## config.mk

```make
export PLATFORM = ihp-sg13g2
export DESIGN_NAME = ccm_arbiter
export DESIGN_NICKNAME = d
export VERILOG_FILES = /design/src/rtl/ccm_pkg.sv /design/src/rtl/ccm_arb_2to1.sv /design/src/rtl/ccm_arbiter.sv
export SDC_FILE = /design/constraint.sdc
export NUM_CORES = 1
export LEC_CHECK = 0
export CORE_UTILIZATION = 61
export CTS_CLUSTER_DIAMETER = 150
export DETAILED_ROUTE_END_ITERATION = 8
export DONT_BUFFER_PORTS = 1
export PLACE_DENSITY = 0.83
export RECOVER_POWER = 50
export SYNTH_ARGS = -nofsm -noshare
export SYNTH_HDL_FRONTEND = slang
export SYNTH_SLANG_ARGS = --single-unit
```

## constraint.sdc

```tcl
create_clock -name clk -period 1 [get_ports clk]
set_clock_uncertainty 0.1 [all_clocks]
set_input_delay 0.05 -clock clk [delete_from_list [all_inputs] [get_ports clk]]
set_output_delay 0.05 -clock clk [all_outputs]
set_load 0.03 [all_outputs]
```

## src/rtl/ccm_pkg.sv

```systemverilog
// ccm_pkg: shared CCM widths, default aging limit and requester port IDs.
package ccm_pkg;
  localparam int CCM_ADDR_WIDTH = 11;
  localparam int CCM_DATA_WIDTH = 32;
  localparam int CCM_MAX_WAIT   = 7;
  typedef enum logic {PORT_A = 1'b0, PORT_B = 1'b1} port_id_e;
endpackage

```

## src/rtl/ccm_arb_2to1.sv

```systemverilog
// ccm_arb_2to1: two-requester arbiter, A-priority with B aging, or round-robin when
// CCM_ARB_RR_EN is defined.
module ccm_arb_2to1
  import ccm_pkg::*;
#(
  parameter int MAX_WAIT = CCM_MAX_WAIT
) (
  input  logic clk,
  input  logic rst_n,
  input  logic req_a,
  input  logic req_b,
  output logic gnt_a,
  output logic gnt_b
);
`ifdef CCM_ARB_RR_EN
  port_id_e last;
  // On contention the port that did not win last time takes the grant.
  assign gnt_b = rst_n & req_b & (!req_a | (last == PORT_A));
  always_ff @(posedge clk or negedge rst_n)
    if (!rst_n) last <= PORT_A;
    else if (gnt_a | gnt_b) last <= gnt_b ? PORT_B : PORT_A;
`else
  localparam int CW = $clog2(MAX_WAIT + 1);
  logic [CW-1:0] wait_cnt;
  logic          starved;
  assign starved = wait_cnt == CW'(MAX_WAIT);
  assign gnt_b   = rst_n & req_b & (!req_a | starved);
  always_ff @(posedge clk or negedge rst_n)
    if (!rst_n) wait_cnt <= '0;
    else wait_cnt <= (req_b & !gnt_b) ? (starved ? wait_cnt : wait_cnt + 1'b1) : '0;
`endif
  assign gnt_a = rst_n & req_a & !gnt_b;
endmodule

```

## src/rtl/ccm_arbiter.sv

```systemverilog
// ccm_arbiter: shares one CCM controller between port A and port B; read and write ports
// arbitrated independently, read data routed back to its owner (CCM_ARB_RR_EN selects round-robin).
module ccm_arbiter
  import ccm_pkg::*;
#(
  parameter int ADDR_WIDTH = CCM_ADDR_WIDTH,
  parameter int DATA_WIDTH = CCM_DATA_WIDTH,
  parameter int MAX_WAIT   = CCM_MAX_WAIT
) (
  input  logic                  clk,
  input  logic                  rst_n,
  input  logic                  a_rd,
  input  logic [ADDR_WIDTH-1:0] a_raddr,
  output logic                  a_rd_gnt,
  output logic                  a_rd_valid,
  output logic [DATA_WIDTH-1:0] a_rd_data,
  input  logic                  a_wr,
  input  logic [ADDR_WIDTH-1:0] a_waddr,
  input  logic [DATA_WIDTH-1:0] a_wdata,
  output logic                  a_wr_gnt,
  input  logic                  b_rd,
  input  logic [ADDR_WIDTH-1:0] b_raddr,
  output logic                  b_rd_gnt,
  output logic                  b_rd_valid,
  output logic [DATA_WIDTH-1:0] b_rd_data,
  input  logic                  b_wr,
  input  logic [ADDR_WIDTH-1:0] b_waddr,
  input  logic [DATA_WIDTH-1:0] b_wdata,
  output logic                  b_wr_gnt,
  output logic                  cntlr_rd,
  output logic [ADDR_WIDTH-1:0] cntlr_raddr,
  input  logic [DATA_WIDTH-1:0] cntlr_rd_data,
  input  logic                  cntlr_rd_valid,
  output logic                  cntlr_wr,
  output logic [ADDR_WIDTH-1:0] cntlr_waddr,
  output logic [DATA_WIDTH-1:0] cntlr_wr_data
);
  port_id_e rd_owner;
  logic     rd_pend;
  ccm_arb_2to1 #(.MAX_WAIT(MAX_WAIT)) u_rd_arb (
    .clk(clk), .rst_n(rst_n), .req_a(a_rd), .req_b(b_rd), .gnt_a(a_rd_gnt), .gnt_b(b_rd_gnt)
  );
  ccm_arb_2to1 #(.MAX_WAIT(MAX_WAIT)) u_wr_arb (
    .clk(clk), .rst_n(rst_n), .req_a(a_wr), .req_b(b_wr), .gnt_a(a_wr_gnt), .gnt_b(b_wr_gnt)
  );
  always_comb begin
    cntlr_rd      = a_rd_gnt | b_rd_gnt;
    cntlr_raddr   = a_rd_gnt ? a_raddr : b_rd_gnt ? b_raddr : '0;
    cntlr_wr      = a_wr_gnt | b_wr_gnt;
    cntlr_waddr   = a_wr_gnt ? a_waddr : b_wr_gnt ? b_waddr : '0;
    cntlr_wr_data = a_wr_gnt ? a_wdata : b_wr_gnt ? b_wdata : '0;
    a_rd_valid    = cntlr_rd_valid & rd_pend & (rd_owner == PORT_A);
    b_rd_valid    = cntlr_rd_valid & rd_pend & (rd_owner == PORT_B);
    a_rd_data     = a_rd_valid ? cntlr_rd_data : '0;
    b_rd_data     = b_rd_valid ? cntlr_rd_data : '0;
  end
  // rd_pend drops any read in flight across a reset so stale controller data is never routed.
  always_ff @(posedge clk or negedge rst_n)
    if (!rst_n) begin
      rd_owner <= PORT_A;
      rd_pend  <= 1'b0;
    end else begin
      rd_pend <= cntlr_rd;
      if (cntlr_rd) rd_owner <= b_rd_gnt ? PORT_B : PORT_A;
    end
endmodule
```

==> results of run 1 <==
[final timing paths]
kind / startpoint / endpoint / slack [ns] / cells after the start
setup reg to reg: u_wr_arb.wait_cnt[2] / u_wr_arb.wait_cnt[2] / -0.03 / 7
min in group asynchronous: rst_n / u_wr_arb.wait_cnt[1] / 0.36 / 1
max in group asynchronous: rst_n / rd_owner / 0.17 / 2
hold / removal: rst_n / rd_pend / -0.004 / 2
hold reg to reg: u_rd_arb.wait_cnt[2] / u_rd_arb.wait_cnt[0] / 0.32 / 3
setup / recovery: u_wr_arb.wait_cnt[2] / cntlr_wr_data[25] / -0.20 / 6
[synthesized netlist by cell type]
library cell,instances
a21oi_1,45
and2_1,67
or2_1,1
nand2_1,6
buf_1,9
dfrbpq_1,8
a221oi_1,1
and3_1,5
nand3_1,56
buf_4,4
inv_1,18
buf_8,7
o21ai_1,16
nor2_1,2
and4_1,1
a21o_1,45
buf_2,18
nand2b_1,2
nand4_1,2
nor3_1,1
[state kept, by name, summed over array words and instances, names as in the netlist]
signal / flops
u_rd_arb.wait_cnt: 3
u_wr_arb.wait_cnt: 3
rd_owner: 1
rd_pend: 1
[cell type report]
| cell class | instances | area (um2) |
|---|---|---|
| fill | 170 | 675 |
| clock buffer | 3 | 43.5 |
| timing repair buffer | 82 | 1360 |
| inverter | 18 | 102 |
| sequential | 8 | 401 |
| multi-input combinational | 250 | 2730 |
[kinds of logic (layout without fill, tap and decap cells)]
family / Yosys count / in the layout / synth area share (%)
AOI/OAI and AO/OA: 107 / 107 / 33.6
buffers and inverters: 56 / 103 / 16.2
DFF: 8 / 8 / 11.6
and+or+nand+nor: 143 / 143 / 38.6
[per-stage QoR]
step	instances	hold WS, ns	TNS [ns]	instance area, um2
4_1_cts	360	0.0101	-5.74	4300
6_report	361	-0.00398	-9.26	4630
3_3_place_gp	329	0.0469	-0.00993	3450
5_1_grt	361	0.00419	-15.23	4630
3_5_place_dp	331	0.0483	-0.799	3460
2_1_floorplan	314	0.0374	0	3390
[routing by layer]
metal / vias to the layer above / track usage (%) / wire, um
Metal4: 0 / 0.963 / 1370
Metal1: 1177 / - / -
Metal2: 1326 / 43.6 / 7370
Metal5: - / 0 / 0
Metal3: 248 / 21.7 / 6540
[power groups by stage]
stage / combinational, mW / sequential, mW / clock [mW]
3_3_place_gp: 0.493 / 0.471 / 0
6_report: 0.722 / 0.472 / 0.190
3_5_place_dp: 0.506 / 0.473 / 0
2_1_floorplan: 0.477 / 0.472 / 0
5_1_grt: 0.756 / 0.474 / 0.202
4_1_cts: 0.638 / 0.469 / 0.181
[what timing repair did]
action | 4_1_cts | 5_1_grt
setup endpoints to repair | 110 | 125
hold endpoints to repair | 14 | 0
hold buffers | 4 | 0
resized for setup | 161 | 45
setup buffers | 23 | 8
pin swaps | 66 | 60
==> qor.yml, run 1 <==
max_stage_delay_ns: 0.19
vias: 2751
timing.critical_path.to_type: "output port"
drv_fanout: 0
pwr-share-seq_pct: 34.1
portBuffers: 0
startpoint_type: "flop"
mostFrequentLayoutCells: "63 x and2_2, 56 x nand3_1, 43 x a21o_2"
power_frac_clock_pct: 13.7
crit_required_ns: 0.85
gp_congestion: 0.739
path_max_fanout: 8
cts_buffer_depth: 2
cp_top_family: "buffers and inverters"
whs_ns: -0.00398
core_um2: 5310
status: "finished, violations left"
p_comb_share_pct: 52.2
p_leak_nw: 103
grt_antenna_before_repair: 0
rows: 19
switching_share_pct: 36.4
routed_wl_um: 15300
pre_cts_slack_ns: -0.0615
grt_pass1_vias: 2346
relSlewSlack_pct: 92.2
drt_iter0_drc: 352
ant_nets: 0
crit_top_cell: "buf_1"
intPower_uw: 880
finalHoldViolCount: 1
maxCapViolCount: 0
dr.pass1.iters: 4
slew_violations: 0
wl_per_cell_um: 42.3
io_pins: 273
root_buffer: "buf_4"
overflow: 0
grt_pass1_wl_um: 20700
ys_seq_area_share_pct: 11.6
post_synth_num_cell_types: 20
cts.sinks: 8
cts-htree-levels: 1
die_height_um: 110
timing.critical_path.cells: "buf_1 -> nand3_1 -> buf_4 -> buf_1 -> a21oi_1 -> a21o_2"
rsz0062_at_grt: "true"
num_antenna_cells: 0
synth-seq-cells: 8
final_util_pct: 87.3
num_tap_cells: 0
timing.critical_path.buf_inv: 3
viasPerCell: 7.62
totalPowerFinal_mw: 1.38
finalCriticalPeriod_ns: 1.20
synth_top_cell_area_share_pct: 17.9
powerDensity_nw_per_um2: 299
drive_gt1_share_pct: 52.4
peakVddDrop_uv: 3670
critPathKind: "flop to output port"
net-switching-power_uw: 504
ys_warn_count: 1
initial_utilization_pct: 63.9
synth_area_leader_cell: "and2_1"
synthesis.area_um2: 3390
avgSynthCellArea_um2: 10.8
grtUsageTotal_pct: 15.8
hold_path.class: "input port to flop"
final_common_cell: "and2_2"
fin_crit_sh_pct: 120
finalWorstSetupSlack_ns: -0.202
insertion_delay_ns: 0.17
grt_max_degree: 51
cts_tree: "built"
worst_pin_slew_ns: 0.196
violations: "hold timing, setup timing"
chipWidth_um: 110
crit_slowest_cell: "dfrbpq_1"
place_hpwl_um: 10400
synth_nets: 461
area_growth_pct: 36.7
arrival_ns: 1.05
drc: 0
layout.nets: 510
maxClockFrequency_ghz: 0.832
clk_pin_slew_ns: 0.04
dieArea_um2: 12000
numCtsBuffers: 3
netlist_instances: 314
finalSetupViolCount: 82
yosys-top-cells-area: "and2_1 18%, a21o_1 17%, nand3_1 15%"
No activity file was read; power rests on OpenSTA's default activity.
==> run 2: changes to the inputs <==
- ABC_AREA: unset -> 1
- CELL_PAD_IN_SITES_DETAIL_PLACEMENT: unset -> 1
- CELL_PAD_IN_SITES_GLOBAL_PLACEMENT: unset -> 1
- CORE_UTILIZATION: 61 -> 39
- PLACE_DENSITY: 0.83 -> 0.89
- RECOVER_POWER: 50 -> 100
==> qor.yml, run 2 <==
status: "stopped before the end"
lastStage: "clock tree synthesis (4_1_cts)"
error: "[ERROR DPL-0033] detailed placement checks failed during check placement."
ys_warn_count: 1
synth_top_cell_area_share_pct: 21.2
synth_nets: 479
netlist_instances: 332
cts.sinks: 8
dominantRegCellSynth: "dfrbpq_1"
die_height_um: 125
root_buffer: "buf_4"
portBuffers: 0
cts_setup_buffers: 20
synth_area_leader_cell: "nand2_1"
initial_utilization_pct: 40.8
post_synth_num_cell_types: 19
ys_seq_area_share_pct: 12.3
yosysMostFrequentCell: "nand2_1"
cts_buffer_depth: 2
ctsResizeCount: 213
yosys-top-cells-area: "nand2_1 21%, nor2_1 16%, nand3_1 13%"
synthTopCellsByCount: "93 x nand2_1, 68 x nor2_1, 47 x nand3_1"
gp_congestion: 0.631
synthesis.area_um2: 3180
avgSynthCellArea_um2: 9.58
numCtsBuffers: 3
synth-seq-cells: 8
rows: 23
cts-htree-levels: 1
io_pins: 273
place_hpwl_um: 13400
chipWidth_um: 125
cts_hold_buf: 4
run 2: kinds of logic after synthesis:
kind of cell | count (synthesis) | synth area share (%)
buffers and inverters | 65 | 20.4
DFF | 8 | 12.3
AOI/OAI and AO/OA | 7 | 2.11
and+or+nand+nor | 251 | 64.7
xor gates and xnor gates | 1 | 0.456
run 2: through the flow:
| stage | setup TNS, ns | std cells | utilization [%] | cell area [um2] | setup slack (ns) |
|---|---|---|---|---|---|
| after global placement | -0.939 | 430 | 57.5 | 4490 | -0.0381 |
| after floorplan | -6.73 | 332 | - | 3350 | -0.112 |
| after detailed placement | -2.92 | 430 | 57.5 | 4490 | -0.0974 |
==> run 3: changes to the inputs <==
- CELL_PAD_IN_SITES_DETAIL_PLACEMENT: 1 -> unset
- CELL_PAD_IN_SITES_GLOBAL_PLACEMENT: 1 -> unset
- CORE_AREA: unset -> 18 18 109 112
- CORE_UTILIZATION: 39 -> unset
- CTS_CLUSTER_DIAMETER: 150 -> unset
- DIE_AREA: unset -> 0 0 127 130
- PLACE_DENSITY: 0.89 -> unset
- PLACE_DENSITY_LB_ADDON: unset -> 0.15
==> qor.yml, run 3 <==
drc: 0
routed_wl_um: 19000
startpoint_type: "flop"
final_util_pct: 78.9
dominantRegCellSynth: "dfrbpq_1"
switching_share_pct: 39.9
crit_required_ns: 0.85
mostFrequentLayoutCells: "110 x nand2_2, 87 x buf_8, 65 x nor2_2"
net-switching-power_uw: 662
slew_violations: 0
yosysMostFrequentCell: "nand2_1"
timing.critical_path.to_type: "output port"
numCtsBuffers: 3
gp_congestion: 0.624
synth-seq-cells: 8
pwr-share-seq_pct: 28.4
worst_pin_slew_ns: 0.282
clk_pin_slew_ns: 0.04
cts_tree: "built"
cts.sinks: 8
num_antenna_cells: 0
power_frac_clock_pct: 12.0
grt_max_degree: 15
grt_antenna_before_repair: 0
io_pins: 273
synth_area_leader_cell: "nand2_1"
vias: 2908
r2r_cells: 6
synthTopCellsByCount: "93 x nand2_1, 68 x nor2_1, 47 x nand3_1"
rows: 24
hold_path.class: "input port to flop"
critPathKind: "flop to output port"
totalPowerFinal_mw: 1.66
yosys-top-cells-area: "nand2_1 21%, nor2_1 16%, nand3_1 13%"
avgSynthCellArea_um2: 9.58
rsz0062_at_grt: "true"
grt_pass1_wl_um: 20400
synth_nets: 479
p_comb_share_pct: 59.7
synth_top_cell_area_share_pct: 21.2
finalHoldViolCount: 0
cts-htree-levels: 1
arrival_ns: 1.18
path_max_fanout: 8
netlist_instances: 332
status: "finished, violations left"
synthesis.area_um2: 3180
drv_fanout: 1
layout.nets: 610
fin_crit_sh_pct: 133
finalWorstSetupSlack_ns: -0.328
post_synth_num_cell_types: 19
drt_iter0_drc: 292
root_buffer: "buf_4"
powerDensity_nw_per_um2: 256
drive_gt1_share_pct: 66.2
viasPerCell: 6.31
maxCapViolCount: 0
chipWidth_um: 127
ys_seq_area_share_pct: 12.3
final_common_cell: "nand2_2"
dr.pass1.iters: 4
core_um2: 8230
finalSetupViolCount: 128
place_hpwl_um: 11100
wl_per_cell_um: 41.2
dieArea_um2: 16500
overflow: 0
finalCriticalPeriod_ns: 1.33
ant_nets: 0
num_tap_cells: 0
maxClockFrequency_ghz: 0.753
cts_buffer_depth: 2
die_height_um: 130
initial_utilization_pct: 38.6
relSlewSlack_pct: 88.7
grt_pass1_vias: 2444
grtUsageTotal_pct: 11.4
violations: "fanout limit, setup timing"
area_growth_pct: 104
p_leak_nw: 218
pre_cts_slack_ns: -0.0525
intPower_uw: 998
ys_warn_count: 1
peakVddDrop_uv: 2430
portBuffers: 0
insertion_delay_ns: 0.17
whs_path_depth: 4
top_regs: "u_rd_arb.wait_cnt x3, u_wr_arb.wait_cnt x3"
[run 3: path summary, 6_finish.rpt]
path / startpoint / endpoint / slack (ns)
worst max register to register: u_rd_arb.wait_cnt[1] / u_rd_arb.wait_cnt[1] / -0.06
worst min-delay path: a_wr / u_wr_arb.wait_cnt[0] / 0.02
min in group asynchronous: rst_n / u_rd_arb.wait_cnt[0] / 0.50
max in group asynchronous: rst_n / u_wr_arb.wait_cnt[1] / 0.28
worst min register to register: u_wr_arb.wait_cnt[2] / u_wr_arb.wait_cnt[2] / 0.29
worst max-delay path: u_wr_arb.wait_cnt[0] / cntlr_waddr[1] / -0.33
[run 3: repair_timing]
| item | in CTS | in global routing |
|---|---|---|
| endpoints found under the setup margin | 123 | 126 |
| pin swaps | 10 | 24 |
| hold buffers | 2 | 1 |
| endpoints found under the hold margin | 16 | 10 |
| gates resized for setup | 168 | 113 |
| setup buffers | 7 | 15 |
[run 3: power groups by stage]
stage	registers, mW	logic (mW)	clock network [mW]
finish	0.471	0.991	0.199
global route	0.472	1.03	0.206
CTS	0.466	0.784	0.190
detailed placement	0.470	0.633	0
global placement	0.470	0.629	0
floorplan	0.471	0.459	0
[run 3: final cells by class]
cell class	instances	area, um2
clock buffers	3	43.5
fillers	304	1730
inverters	44	287
multi-input cells	259	2640
flip-flops and latches	8	394
repair buffers	147	3130
[run 3: routing by layer]
metal   vias up  wire (um)  GRT usage [%]  share of wire, %
Metal1     1268          -              -                 -
Metal2     1432      10000           31.2                53
Metal3      206       7280           15.0                38
Metal4        2       1680           1.34               8.9
Metal5        -          1              0            0.0053
[run 3: cells by family (layout without fill, tap and decap cells)]
kind of cell | Yosys count | count (layout) | share of synthesized area [%]
AOI/OAI and AO/OA | 7 | 7 | 2.11
xor gates and xnor gates | 1 | 1 | 0.456
buffers and inverters | 65 | 194 | 20.4
DFF | 8 | 8 | 12.3
and+or+nand+nor | 251 | 251 | 64.7
[run 3: critical path, cell delays in order, from the launching register on]
cell      delay (ns)
dfrbpq_1        0.21
nand3_1         0.16
nand2_2         0.07
nand3_1         0.08
buf_4           0.13
inv_16          0.04
buf_2           0.11
nand2_1         0.06
nand2_1         0.05
buf_4           0.11
[run 3: metrics by stage]
stage	cells	hold WS (ns)	setup TNS, ns	area (um2)
floorplan	332	0.0393	-6.73	3350
global placement	435	0.0527	-0.341	4430
detailed placement	435	0.0479	-1.09	4430
CTS	447	-0.118	-11.31	5540
global route	461	0.0266	-32.91	6500
finish	461	0.0245	-24.43	6500
